`src/rtl/serial_word_loader.sv`:
```
// rtl/serial_word_loader.sv - collects N framed serial bits into a word and strobes load_en once per completed frame
module serial_word_loader #(
    parameter int N         = 8,
    parameter int MSB_FIRST = 1,
    parameter int TIMEOUT   = 255
) (
    input  logic                     clk,
    input  logic                     clr,
    input  logic                     start,
    input  logic                     bit_valid,
    input  logic                     bit_in,
    input  logic                     abort,
    output logic [N-1:0]             word,
    output logic                     load_en,
    output logic                     busy,
    output logic                     frame_err,
    output logic [$clog2(N+1)-1:0]   bit_cnt
);

    localparam int CW = $clog2(N+1);
    // Keep at least one timer bit so TIMEOUT=0 (timeout disabled) still elaborates.
    localparam int TW = (TIMEOUT > 0) ? $clog2(TIMEOUT+1) : 1;

    typedef enum logic [1:0] {IDLE, SHIFT, LOAD, ERR} state_t;

    state_t         state, state_nxt;
    logic [N-1:0]   sr, sr_nxt, sr_shift, word_nxt;
    logic [CW-1:0]  cnt_nxt;
    logic [TW-1:0]  timer, timer_nxt, timer_sat;
    logic [TW:0]    timer_inc;
    logic           timed_out;

    always_comb begin
        if (MSB_FIRST != 0) sr_shift = {sr[N-2:0], bit_in};
        else                sr_shift = {bit_in, sr[N-1:1]};
    end

    // Timer saturates at its all-ones value so it can never wrap back under TIMEOUT.
    always_comb begin
        timer_inc = {1'b0, timer} + (TW+1)'(1);
        timer_sat = (&timer) ? timer : timer_inc[TW-1:0];
        timed_out = (TIMEOUT > 0) && (timer_inc == (TW+1)'(TIMEOUT));
    end

    always_comb begin
        state_nxt = state;
        sr_nxt    = sr;
        cnt_nxt   = bit_cnt;
        timer_nxt = timer;
        word_nxt  = word;
        case (state)
            IDLE: begin
                if (start) begin
                    state_nxt = SHIFT;
                    sr_nxt    = '0;
                    cnt_nxt   = '0;
                    timer_nxt = '0;
                end
            end
            SHIFT: begin
                if (abort) begin
                    state_nxt = IDLE;
                    cnt_nxt   = '0;
                end else if (bit_valid) begin
                    sr_nxt    = sr_shift;
                    cnt_nxt   = bit_cnt + CW'(1);
                    timer_nxt = '0;
                    if (bit_cnt == CW'(N-1)) begin
                        word_nxt  = sr_shift;
                        state_nxt = LOAD;
                    end
                end else begin
                    timer_nxt = timer_sat;
                    if (timed_out) state_nxt = ERR;
                end
            end
            LOAD: begin
                state_nxt = IDLE;
                cnt_nxt   = '0;
            end
            ERR: begin
                state_nxt = IDLE;
                cnt_nxt   = '0;
            end
            default: begin
                state_nxt = IDLE;
                cnt_nxt   = '0;
            end
        endcase
    end

    always_ff @(posedge clk or negedge clr) begin
        if (!clr) begin
            state   <= IDLE;
            sr      <= '0;
            bit_cnt <= '0;
            timer   <= '0;
            word    <= '0;
        end else begin
            state   <= state_nxt;
            sr      <= sr_nxt;
            bit_cnt <= cnt_nxt;
            timer   <= timer_nxt;
            word    <= word_nxt;
        end
    end

    assign load_en   = (state == LOAD);
    assign frame_err = (state == ERR);
    assign busy      = (state == SHIFT) || (state == LOAD);

endmodule

```
`config.mk`:
```
export PLATFORM = ihp-sg13g2
export DESIGN_NAME = serial_word_loader
export DESIGN_NICKNAME = d
export VERILOG_FILES = /design/src/rtl/serial_word_loader.sv
export SDC_FILE = /design/constraint.sdc
export NUM_CORES = 1
export LEC_CHECK = 0
export BUFFER_PORTS_ARGS = -buffer_cell sg13g2_buf_4
export CORE_MARGIN = 24
export CORE_UTILIZATION = 59
export CTS_CLUSTER_DIAMETER = 100
export DETAILED_ROUTE_END_ITERATION = 10
export PLACE_DENSITY = 0.95
export SETUP_SLACK_MARGIN = 0.2
export SLEW_MARGIN = 10
export SYNTH_ARGS = -nofsm -noshare
export SYNTH_HDL_FRONTEND = slang
export SYNTH_SLANG_ARGS = --single-unit
```
`constraint.sdc`:
```
create_clock -name clk -period 2.4 [get_ports clk]
set_input_delay 0.24 -clock clk [delete_from_list [all_inputs] [get_ports clk]]
set_output_delay 0.24 -clock clk [all_outputs]
set_load 0.05 [all_outputs]
```
# Yosys cells after proc, flatten, opt, wreduce, memory -nomap -nowiden
# Cells that the tools add are included.
# op_classes
mul	0
n_bitwise	1
order_cmp	0
mux	18
addsub	2
shifts	0
n_reduce_logical	10
n_eq_ne	12
div	0
# ops
op	n
$mux 8	4
$pmux 8 s2	1
$mux 7	2
$pmux 7 s2	1
$mux 4	3
$pmux 4 s3	1
$reduce_and 4->1	3
$mux 2	5
$add 8x1->9 const B	1
$eq 9x8->1 const B	1
$ne 4x4->1 const B	2
$reduce_and 8->1	1
$ne 2x2->1 const B	3
$ne 3x3->1 const B	2
$pmux 2 s3	1
$add 4x1->4 const B	1
$eq 2x2->1 const B	2
$eq 4x3->1 const B	1
$reduce_and 3->1	1
$eq 2x1->1 const B	1
$logic_not 2->1	1
$reduce_and 2->1	1
$reduce_bool 2->1	1
$reduce_or 2->1	1
2 further kinds	2
# totals
inputBits	6
latch_bits	0
out_inout_bits	15
elab_cells	48
romBits	0
register_bits	29
ramBits	0
memories	0

# Depth between registers and ports, before layout
# Gate-level depths: netlist (run 1).
# depth
depth_word	6
ltp_mapped	7
ltp_nobuf	5

# Worst setup path after synthesis (run 1)
# OpenSTA, ideal clock, no wires.
# synth_path
kind	reg2out
startpoint	register state[1]
endpoint	output port busy
path_buffers	0
stages_incl_launch_ff	3
t_required_ps	2160
setup_slack_ps	1242
arrival_ps	918
cell_sequence	dfrbpq_1 nor2b_1 nand2b_1
# synth_via
elab_chain_cells	2
elab_cells_between_ends	3
classes_between	eq/ne (2); reduce/logical (1)
# synth_rtl
item	line_no	rtl
start: declaration	26	state_t state, state_nxt;
start signal: assignment	100	state <= state_nxt;
$eq 2x2->1	--	
via load_en	14	output logic load_en,
$logic_or 1x1->1	110	assign busy = (state == SHIFT) || (state == LOAD);
end: declaration	15	output logic busy,
# The timed path passes the listed nets, and every way through them passes these cells.

# Final worst setup path (run 1)
# layout_path
startpoint	register state[0]
endpoint	register sr[6]
# layout_via
elab_chain_cells	3
elab_cells_between_ends	8
classes_between	eq/ne (4); mux (1); reduce/logical (3)
# layout_rtl
item	line_no	rtl
$eq 2x1->1 / $logic_not 2->1 (equally long branches)	51	case (state)
$ne 2x2->1 (no source line) / $reduce_bool 2->1 (equally long branches)	--	
$reduce_and 4->1 (no source line)	--	
end signal: assignment	101	sr <= sr_nxt;
end: declaration	27	logic [N-1:0] sr, sr_nxt, sr_shift, word_nxt;
# Parallel ways exist; a longest one is shown, timed or not.
# A chain may end at the register's enable or synchronous reset.

==> impl_results.md, run 1 <==
- Initial core utilization: 64.0%
- Startpoint types: flip-flop
- Share of cells above drive strength 1: 18.4%
- VDD IR max: 0.00267 V
- Skew final: 0.00661 ns
- Drt initial violations: 129
- Ys Warns: 1
- Max_slew headroom: 89.9%
- CP Data Required Time: 2.49 ns
- RSZ-0062 raised after global routing: false
- Post-synth top cells: 29 x dfrbpq_1, 25 x o21ai_1, 23 x nand2_1, 11 x a21oi_1, 10 x nor2_1
- Max-fanout violation count: 0
- Syn_nets: 148
- Final min period: 1.33 ns
- Synth Flop Type: dfrbpq_1
- Final nets: 184
- Detailed Place HPWL: 3290 um
- Mean Syn Cell Area: 17.8 sq um
- Num CTS Buffers: 9
- Clk buf depth: 2
- GP Congestion: 0.478
- Gate Count Post-Synth: 142
- Pre-Repair DR Iteration Count: 4
- Ranking of synthesized cells by area: dfrbpq_1 56%, o21ai_1 9.0%, nand2_1 6.6%
- Vias per inst: 6.37
- Smallest hold slack: 0.201 ns
- Yosys cell types: 24
- Reg clk slew, reported paths: 0.05 ns
- Metal4 wire len: 155 um
- F_max: 751 MHz
- Min-Delay Path Class: input port to flip-flop
- Final non-filler cell total: 179
- Cell Pwr Density: 333 nW/um^2
- Metal2 Wirelength: 2380 um
- Leak Pwr: 83.6 nW
- Residual DRC: 0
- Largest net degree at the start of global routing: 9
- Worst-Margin Slew: 0.253 ns
- Worst skew pair latency: 0.23 ns
- GR Util Metal2: 14.5%
- Status: completed
- Die height: 113 um
- Clock sinks: 29
- Total gr overflow: 0
- Final Hold Vio Count: 0
- Most frequent cell after synthesis: dfrbpq_1
- Arr. time, crit path: 1.43 ns
- Mapped cell area: 2530 sq um
- Cts repair resizes: 0
- Crit path kind: flip-flop to flip-flop
- Number of global-route vias before repair: 1114
- Post-CTS setup buffer count: 0
- Initial antenna violation count: 0
- Synth top area share: 56.3%
- Final setup violation count: 0
- GRT Overall Usage: 5.13%
- # port buffers: 20
- Metal3 Track Usage GR: 6.97%
- Root Driver: buf_2
- Slew Limit Fails: 0
- Period utilization: 55.5%
- Wire per inst: 24.3 um
- Drt total wl: 4350 um
- Ant diodes: 0
- Sequential area share after synthesis: 56.3%
- Die footprint: 12900 sq um
- CTS tree: done
- Total number of vias: 1140
- Post-DRT Antenna Nets: 0
- Placed cells: 167
- Width of the die: 113 um
- FP Rows: 16
- DR WL Metal3: 1810 um
- Synth area leader: dfrbpq_1
- IO Pins: 21
- Core Box Area: 3950 sq um
- Number of H-tree levels: 3
- Metal4 Usage GRT: 0%
- Max_cap viols: 0
- First-pass GRT wire length: 7030 um
- Area Growth Syn to Fin: 15.6%
- Tap cells: 0
- FF+latch count, synth: 29
- Final setup TNS: 0 ns
- Cts hold-fix bufs: 0
- Max FO, Critical Path: 8
- CP endpoint kind: flip-flop
- GRT busiest layer: Metal2
[stage by stage]
stage | power [mW] | util (%) | setup WS (ns) | area [sq um]
final | 0.971 | 73.9 | 1.07 | 2920
after global routing | 1.01 | 73.9 | 0.946 | 2920
after CTS | 0.972 | 73.9 | 1.08 | 2920
after detailed placement | 0.792 | 71.5 | 1.09 | 2820
after global placement | 0.786 | 71.5 | 1.18 | 2820
after floorplan | 0.761 | - | 1.24 | 2530
[flip-flops by register name, summed over array words and instances (netlist names)]
| signal | flops |
|---|---|
| timer | 8 |
| state | 2 |
| sr | 7 |
| word | 8 |
| bit_cnt | 4 |
[power by group]
group | internal [mW] | total, mW | switching (mW)
combinational | 0.0308 | 0.0890 | 0.0582
clock | 0.0769 | 0.186 | 0.109
sequential | 0.679 | 0.696 | 0.0169
total | 0.787 | 0.971 | 0.184
[final timing paths]
kind	startpoint	end	slack [ns]	depth (start not counted)
setup / recovery	state[0]	sr[6]	1.07	7
hold / removal	bit_in	word[0]	0.20	2
setup reg to reg	state[0]	sr[6]	1.07	7
hold reg to reg	sr[2]	sr[2]	0.31	2
max in group asynchronous	clr	sr[4]	1.63	3
min in group asynchronous	clr	timer[6]	0.21	1
[layer usage]
layer,up-vias,part of all wire [%]
Metal1,587,-
Metal2,530,55
Metal3,23,42
Metal4,0,3.6
Metal5,-,0
[critical path, cell delays in order, from the launching register on]
cell	delay [ns]
dfrbpq_1	0.24
nand2b_2	0.16
a21oi_2	0.09
buf_1	0.18
nand2_2	0.12
buf_1	0.14
buf_1	0.15
o21ai_1	0.13
[cell type report]
cell class,count,area (sq um)
inverters,2,10.9
clock buffers,9,81.6
multi-input cells,108,1040
repair buffers,28,348
fillers,169,1030
flip-flops and latches,29,1420
clock inverters,3,16.3
[cells in the final DEF, fill, tap and decap left out]
cell type / count
nand2b_2: 1
nand3_1: 4
or3_1: 1
dfrbpq_1: 29
o21ai_1: 25
inv_1: 5
nor2_1: 10
buf_2: 9
buf_1: 8
nor2b_1: 1
a21oi_2: 1
or4_1: 1
nand2b_1: 8
and2_1: 4
and4_1: 1
or2_1: 1
buf_4: 20
nand2_1: 23
and3_1: 1
mux2_1: 8
nor2b_2: 1
nand2_2: 1
nand4_1: 2
a21oi_1: 11
nand3b_1: 3
[kinds of logic (layout without fill, tap and decap cells)]
kind of cell / after synthesis / in the layout / synth area share (%)
simple gates: 63 / 63 / 22.0
compound gates: 37 / 37 / 13.5
flops: 29 / 29 / 56.3
mux: 8 / 8 / 5.75
buf+inv: 5 / 42 / 2.51
(Power assumes the default switching activity.)
==> run 2, diff against run 1 <==
Settings changed: ABC_AREA set to 1, CORE_UTILIZATION 59 to 56, PLACE_DENSITY 0.95 to 0.91.
Clock period 2.4 ns to 1.26 ns, I/O delays scaled along.
==> run 2 against run 1 <==
  * Count of clock-buffer cells in the layout grew 4
  * Combinational power increased to 9.2 times the previous value
  * Worst hold slack lost 0.13 ns
  * Highest routed layer is now Metal5
  * Global-route usage rose by 0.31 points
  * Critical endpoint is now timer[0]
  * First-iteration DRC count shrank 20%
==> impl_results.md, run 2 <==
- Syn_nets: 167
- Clock Power Share: 15.6%
- Synth area leader: dfrbpq_1
- GRT Overall Usage: 5.44%
- Final non-filler cell total: 233
- Mapped cell area: 2540 sq um
- Yosys cell types: 22
- Post-DRT Antenna Nets: 0
- Number of H-tree levels: 3
- Leak Pwr: 90.1 nW
- CTS tree: done
- Num CTS Buffers: 9
- Worst-path cell chain: inv_4 -> nor2_2 -> inv_2 -> nor2_2 -> nand2_2 -> o21ai_1 -> buf_2 -> nand2_2 -> o21ai_1
- Cell Pwr Density: 806 nW/um^2
- Post-synth top cells: 29 x dfrbpq_1, 27 x o21ai_1, 23 x inv_1, 20 x nand2_1, 15 x nand3_1
- FF+latch count, synth: 29
- Worst-Margin Slew: 0.286 ns
- Min-Delay Path Class: input port to flip-flop
- Die height: 115 um
- Synth Flop Type: dfrbpq_1
- Logic pwr share: 30.2%
- Width of the die: 115 um
- F_max: 895 MHz
- Vias per inst: 6.04
- Skew final: 0.0137 ns
- Drt total wl: 5440 um
- Reg clk slew, reported paths: 0.06 ns
- Number of global-route vias before repair: 1269
- Slowest-stage cell, CP: dfrbpq_2
- Slew Limit Fails: 0
- Cell Int Power: 1.90 mW
- Synth top area share: 55.9%
- Ant diodes: 0
- Max stage delay on crit path: 0.21 ns
- Worst skew pair latency: 0.24 ns
- Gate Count Post-Synth: 161
- Wire per inst: 23.3 um
- CP Data Required Time: 1.37 ns
- Final Hold Vio Count: 0
- CP endpoint kind: flip-flop
- Max_slew headroom: 88.6%
- Buffers & Inverters on Critical Path: 3
- Sw frac: 29.9%
- Final design utilization: 77.7%
- Total Power: 2.71 mW
- Placed cells: 191
- Residual DRC: 0
- Ranking of synthesized cells by area: dfrbpq_1 56%, o21ai_1 9.6%, nand2_1 5.7%
- Crit path kind: flip-flop to flip-flop
- Sw power: 810 uW
- Final setup TNS: 0 ns
- Worst path top cell family by delay: simple AND/OR/NAND/NOR gates
- Drt initial violations: 103
- Most common cell after layout, fill and taps aside: buf_1
- Total gr overflow: 0
- Max_cap viols: 0
- Pre-Repair DR Iteration Count: 4
- Total number of vias: 1408
- Clk buf depth: 2
- Max FO, Critical Path: 6
- Reg2reg path depth: 9
- Final min period: 1.12 ns
- Ys Warns: 1
- Most frequent cells in the layout: 31 x buf_1, 27 x o21ai_1, 25 x inv_1
- Arr. time, crit path: 1.23 ns
- Area Growth Syn to Fin: 32.1%
- # port buffers: 20
- Root Driver: buf_2
- Max-fanout violation count: 0
- Initial core utilization: 58.8%
- Core Box Area: 4320 sq um
- Final nets: 234
- Critical path depth: 9
- Period utilization: 88.7%
- Initial antenna violation count: 0
- Detailed Place HPWL: 3330 um
- Sequential Power Share: 54.3%
- Largest net degree at the start of global routing: 9
- Hold depth: 3
- Cts hold-fix bufs: 0
- Tap cells: 0
- Share of cells above drive strength 1: 32.2%
- Sequential area share after synthesis: 55.9%
- First-pass GRT wire length: 8140 um
- VDD IR max: 0.00705 V
- Most frequent cell after synthesis: dfrbpq_1
- Top flop regs: timer: 8 flops, word: 8 flops, sr: 7 flops
- Die footprint: 13300 sq um
- IO Pins: 21
- Post-Place Setup Slack: 0.0708 ns
- Final setup violation count: 0
- GP Congestion: 0.486
- Clock sinks: 29
- Mean Syn Cell Area: 15.8 sq um
- Final WS setup: 0.143 ns
- Startpoint types: flip-flop
- Status: completed
- RSZ-0062 raised after global routing: true
- FP Rows: 17
==> run 2: cell families (layout without fill, tap and decap cells) <==
group,after synthesis,after routing,share of synthesized area (%)
and+or+nand+nor,65,65,22.3
AOI/OAI and AO/OA,35,35,12.6
buffers and inverters,30,102,7.86
DFF,29,29,55.9
xor gates and xnor gates,1,1,0.571
muxes,1,1,0.714
==> run 2: power groups by stage <==
stage	Clock, mW	Sequential, mW	Combinational [mW]
after floorplan	0	1.53	0.379
after detailed placement	0	1.49	0.606
after global routing	0.470	1.48	0.882
final	0.422	1.47	0.816
after global placement	0	1.48	0.584
after CTS	0.421	1.46	0.667
==> run 2: cell type report <==
| type | count | area (sq um) |
|---|---|---|
| Clock buffer | 13 | 111 |
| Sequential cell | 29 | 1430 |
| Clock inverter | 3 | 16.3 |
| Timing Repair Buffer | 60 | 662 |
| Inverter | 26 | 156 |
| Fill cell | 153 | 963 |
| Multi-Input combinational cell | 102 | 980 |
==> run 2: worst reg2reg max path, stage delays in order, from the launching register on <==
cell and delay, ns:
dfrbpq_2 0.21, inv_4 0.03, nor2_2 0.11, inv_2 0.06, nor2_2 0.08, nand2_2 0.06, o21ai_1 0.17, buf_2 0.18
nand2_2 0.06, o21ai_1 0.04
==> run 2: final timing paths <==
kind / from / endpoint / slack (ns)
max: state[0] / timer[0] / 0.14
min in group asynchronous: clr / word[7] / 0.09
max reg2reg: state[0] / timer[0] / 0.14
max in group asynchronous: clr / timer[4] / 0.83
min: bit_in / sr[0] / 0.07
min reg2reg: word[6] / word[6] / 0.30
==> run 2: per-stage QoR <==
stage / cell area (sq um) / hold slack (ns)
floorplan: 2550 / 0.223
global placement: 2890 / 0.279
detailed placement: 2890 / 0.288
CTS: 3130 / 0.0750
global route: 3350 / 0.0671
finish: 3350 / 0.0707
==> run 2: timing repair <==
item / in CTS / in global routing
setup buffers: 12 / 14
cloned: 0 / 0
resized for setup: 7 / 27
pin swaps: 4 / 11
endpoints found under the setup margin: 21 / 29
==> run 2: layer usage <==
metal | wire length, um | share of wire [%] | global-route usage, % | vias up
Metal1 | - | - | - | 682
Metal2 | 2840 | 52 | 14.4 | 650
Metal3 | 2150 | 40 | 7.89 | 74
Metal4 | 446 | 8.2 | 0.307 | 2
Metal5 | 1 | 0.018 | 0 | -
==> run 3, diff against run 2 <==
Settings changed: SETUP_SLACK_MARGIN 0.2 to 0.02.
==> run 3 against run 2 <==
  * Count of clock-buffer cells in the layout shrank 4
  * Critical endpoint is now timer[6]
  * Largest cell class unchanged
  * Worst hold slack gained 0.017 ns
  * Critical path depth shrank 1
  * Global-route usage shrank 0.65 points
  * Sequential share of layout area grew 4.1 points
  * Highest routed layer is now Metal4
  * Largest power group unchanged
  * Critical path type unchanged
==> impl_results.md, run 3 (synthesis results as in run 2) <==
- Status: completed
- FP Rows: 17
- # port buffers: 20
- R2r setup slk: 0.1 ns
- Die footprint: 13300 sq um
- F_max: 859 MHz
- Die height: 115 um
- Fill cell count: 181
- Clock sinks: 29
- Initial core utilization: 58.8%
- Largest net degree at the start of global routing: 9
- DR WL Metal3: 1990 um
- Ant diodes: 0
- Final setup violation count: 0
- Max-fanout violation count: 0
- Period utilization: 92.4%
- Total number of vias: 1259
- First-pass GRT wire length: 7240 um
- Width of the die: 115 um
- Root Driver: buf_2
- Most common cell after layout, fill and taps aside: o21ai_1
- Metal2 Wirelength: 2370 um
- Placed cells: 193
- VDD IR max: 0.00671 V
- Arr. time, crit path: 1.26 ns
- CTS tree: done
- RR Endpoint: timer[6]
- Max FO, Critical Path: 5
- Min-Delay Path Class: input port to flip-flop
- Number of H-tree levels: 3
- Final non-filler cell total: 211
- Leak Pwr: 101 nW
- Reg2reg path depth: 8
- Vias per inst: 5.97
- Post-route cell area: 3060 sq um
- Detailed Place HPWL: 3630 um
- Worst-Margin Slew: 0.211 ns
- Reg clk slew, reported paths: 0.05 ns
- Skew final: 0.00532 ns
- Residual DRC: 0
- Max_slew headroom: 91.6%
- Drt initial violations: 112
- IO Pins: 21
- Startpoint types: flip-flop
- CP Data Required Time: 1.35 ns
- Pre-Repair DR Iteration Count: 4
- Area Growth Syn to Fin: 20.4%
- Core Box Area: 4320 sq um
- Initial antenna violation count: 0
- Clk buf depth: 2
- Worst r2r src: timer[2]
- Num CTS Buffers: 9
- Final min period: 1.16 ns
- CP endpoint kind: flip-flop
- GRT Overall Usage: 4.79%
- GP Congestion: 0.510
- Max_cap viols: 0
- Tap cells: 0
- Critical Path Source: timer[2]
- Register Area: 1430 sq um
- Multi-input combinational cell area: 920 sq um
- Placed cell area: 2900 sq um
- Total gr overflow: 0
- Metal4 wire len: 296 um
- Slew Limit Fails: 0
- Hold depth: 3
- Critical Path Sink: timer[6]
- Final nets: 216
- Top flop regs: timer: 8 flops, word: 8 flops, sr: 7 flops
- Wire per inst: 22.1 um
- Cell Pwr Density: 808 nW/um^2
- Post-DRT Antenna Nets: 0
- Most frequent cells in the layout: 27 x o21ai_1, 26 x inv_1, 25 x dfrbpq_1
- Worst skew pair latency: 0.23 ns
- Share of cells above drive strength 1: 23.7%
- Crit path kind: flip-flop to flip-flop
- Final Hold Vio Count: 0
- Number of global-route vias before repair: 1184
- Drt total wl: 4660 um
-- run 3: cell types whose count changed in the layout (fill, tap and decap cells not counted), moves of 3 or more --
| cell | before | now |
|---|---|---|
| buf_1 | 31 | 18 |
| buf_2 | 18 | 12 |
| nor2_1 | 4 | 9 |
| nor2_2 | 8 | 3 |
| buf_8 | 4 | 0 |
| nand2_1 | 16 | 20 |
| nand2_2 | 10 | 6 |
| a21oi_1 | 4 | 7 |
| a21oi_2 | 3 | 0 |
-- run 3: layer usage --
metal	up-vias	track usage, %	part of all wire (%)
Metal3	58	7.49	43
Metal4	0	0.137	6.4
Metal2	554	12.1	51
Metal5	-	0	0
Metal1	647	-	-
-- run 3: worst min path at each step --
stage | start | to | slack, ns
CTS | bit_in | sr[0] | 0.08
detailed placement | sr[1] | sr[2] | 0.29
global route | bit_in | word[0] | 0.07
finish | bit_in | sr[0] | 0.09
global placement | sr[4] | sr[5] | 0.28
floorplan | clr | bit_cnt[0] | 0.22
-- run 3: cell type report --
class	count	area share, %
sequential	29	46.7
multi-input combinational	102	30.1
timing repair buffer	42	15.1
inverter	26	4.92
clock buffer	9	2.67
clock inverter	3	0.534
-- run 3: report_power, final --
group | switching [mW] | internal, mW
clock | 0.200 | 0.146
combinational | 0.433 | 0.217
sequential | 0.0668 | 1.41
total | 0.699 | 1.77
-- run 3: critical path, cell delays in order (launching register included) --
cell and delay (ns):
dfrbpq_2 0.21, nand2_2 0.07, nor3_2 0.11, nand4_1 0.16
o21ai_1 0.14, buf_2 0.12, buf_2 0.11, nand2_2 0.05
o21ai_1 0.05
-- run 3: timing repair --
item | 4_1_cts | 5_1_grt
setup buffers | 2 | 5
hold buffers | 0 | 0
endpoints found under the setup margin | 5 | 13
pin swaps | 3 | 4
resized for setup | 3 | 3
-- run 3: metrics by stage --
stage	TNS, ns	util, %	power (mW)	hold WS, ns	worst slack, ns
after floorplan	0	-	1.90	0.223	0.0743
after global placement	0	67.3	2.07	0.278	0.123
after detailed placement	-0.0148	67.3	2.10	0.290	-0.0148
after CTS	0	70.0	2.45	0.0770	0.0278
after global routing	-0.0110	70.8	2.60	0.0684	-0.00814
final	0	70.8	2.47	0.0881	0.0959
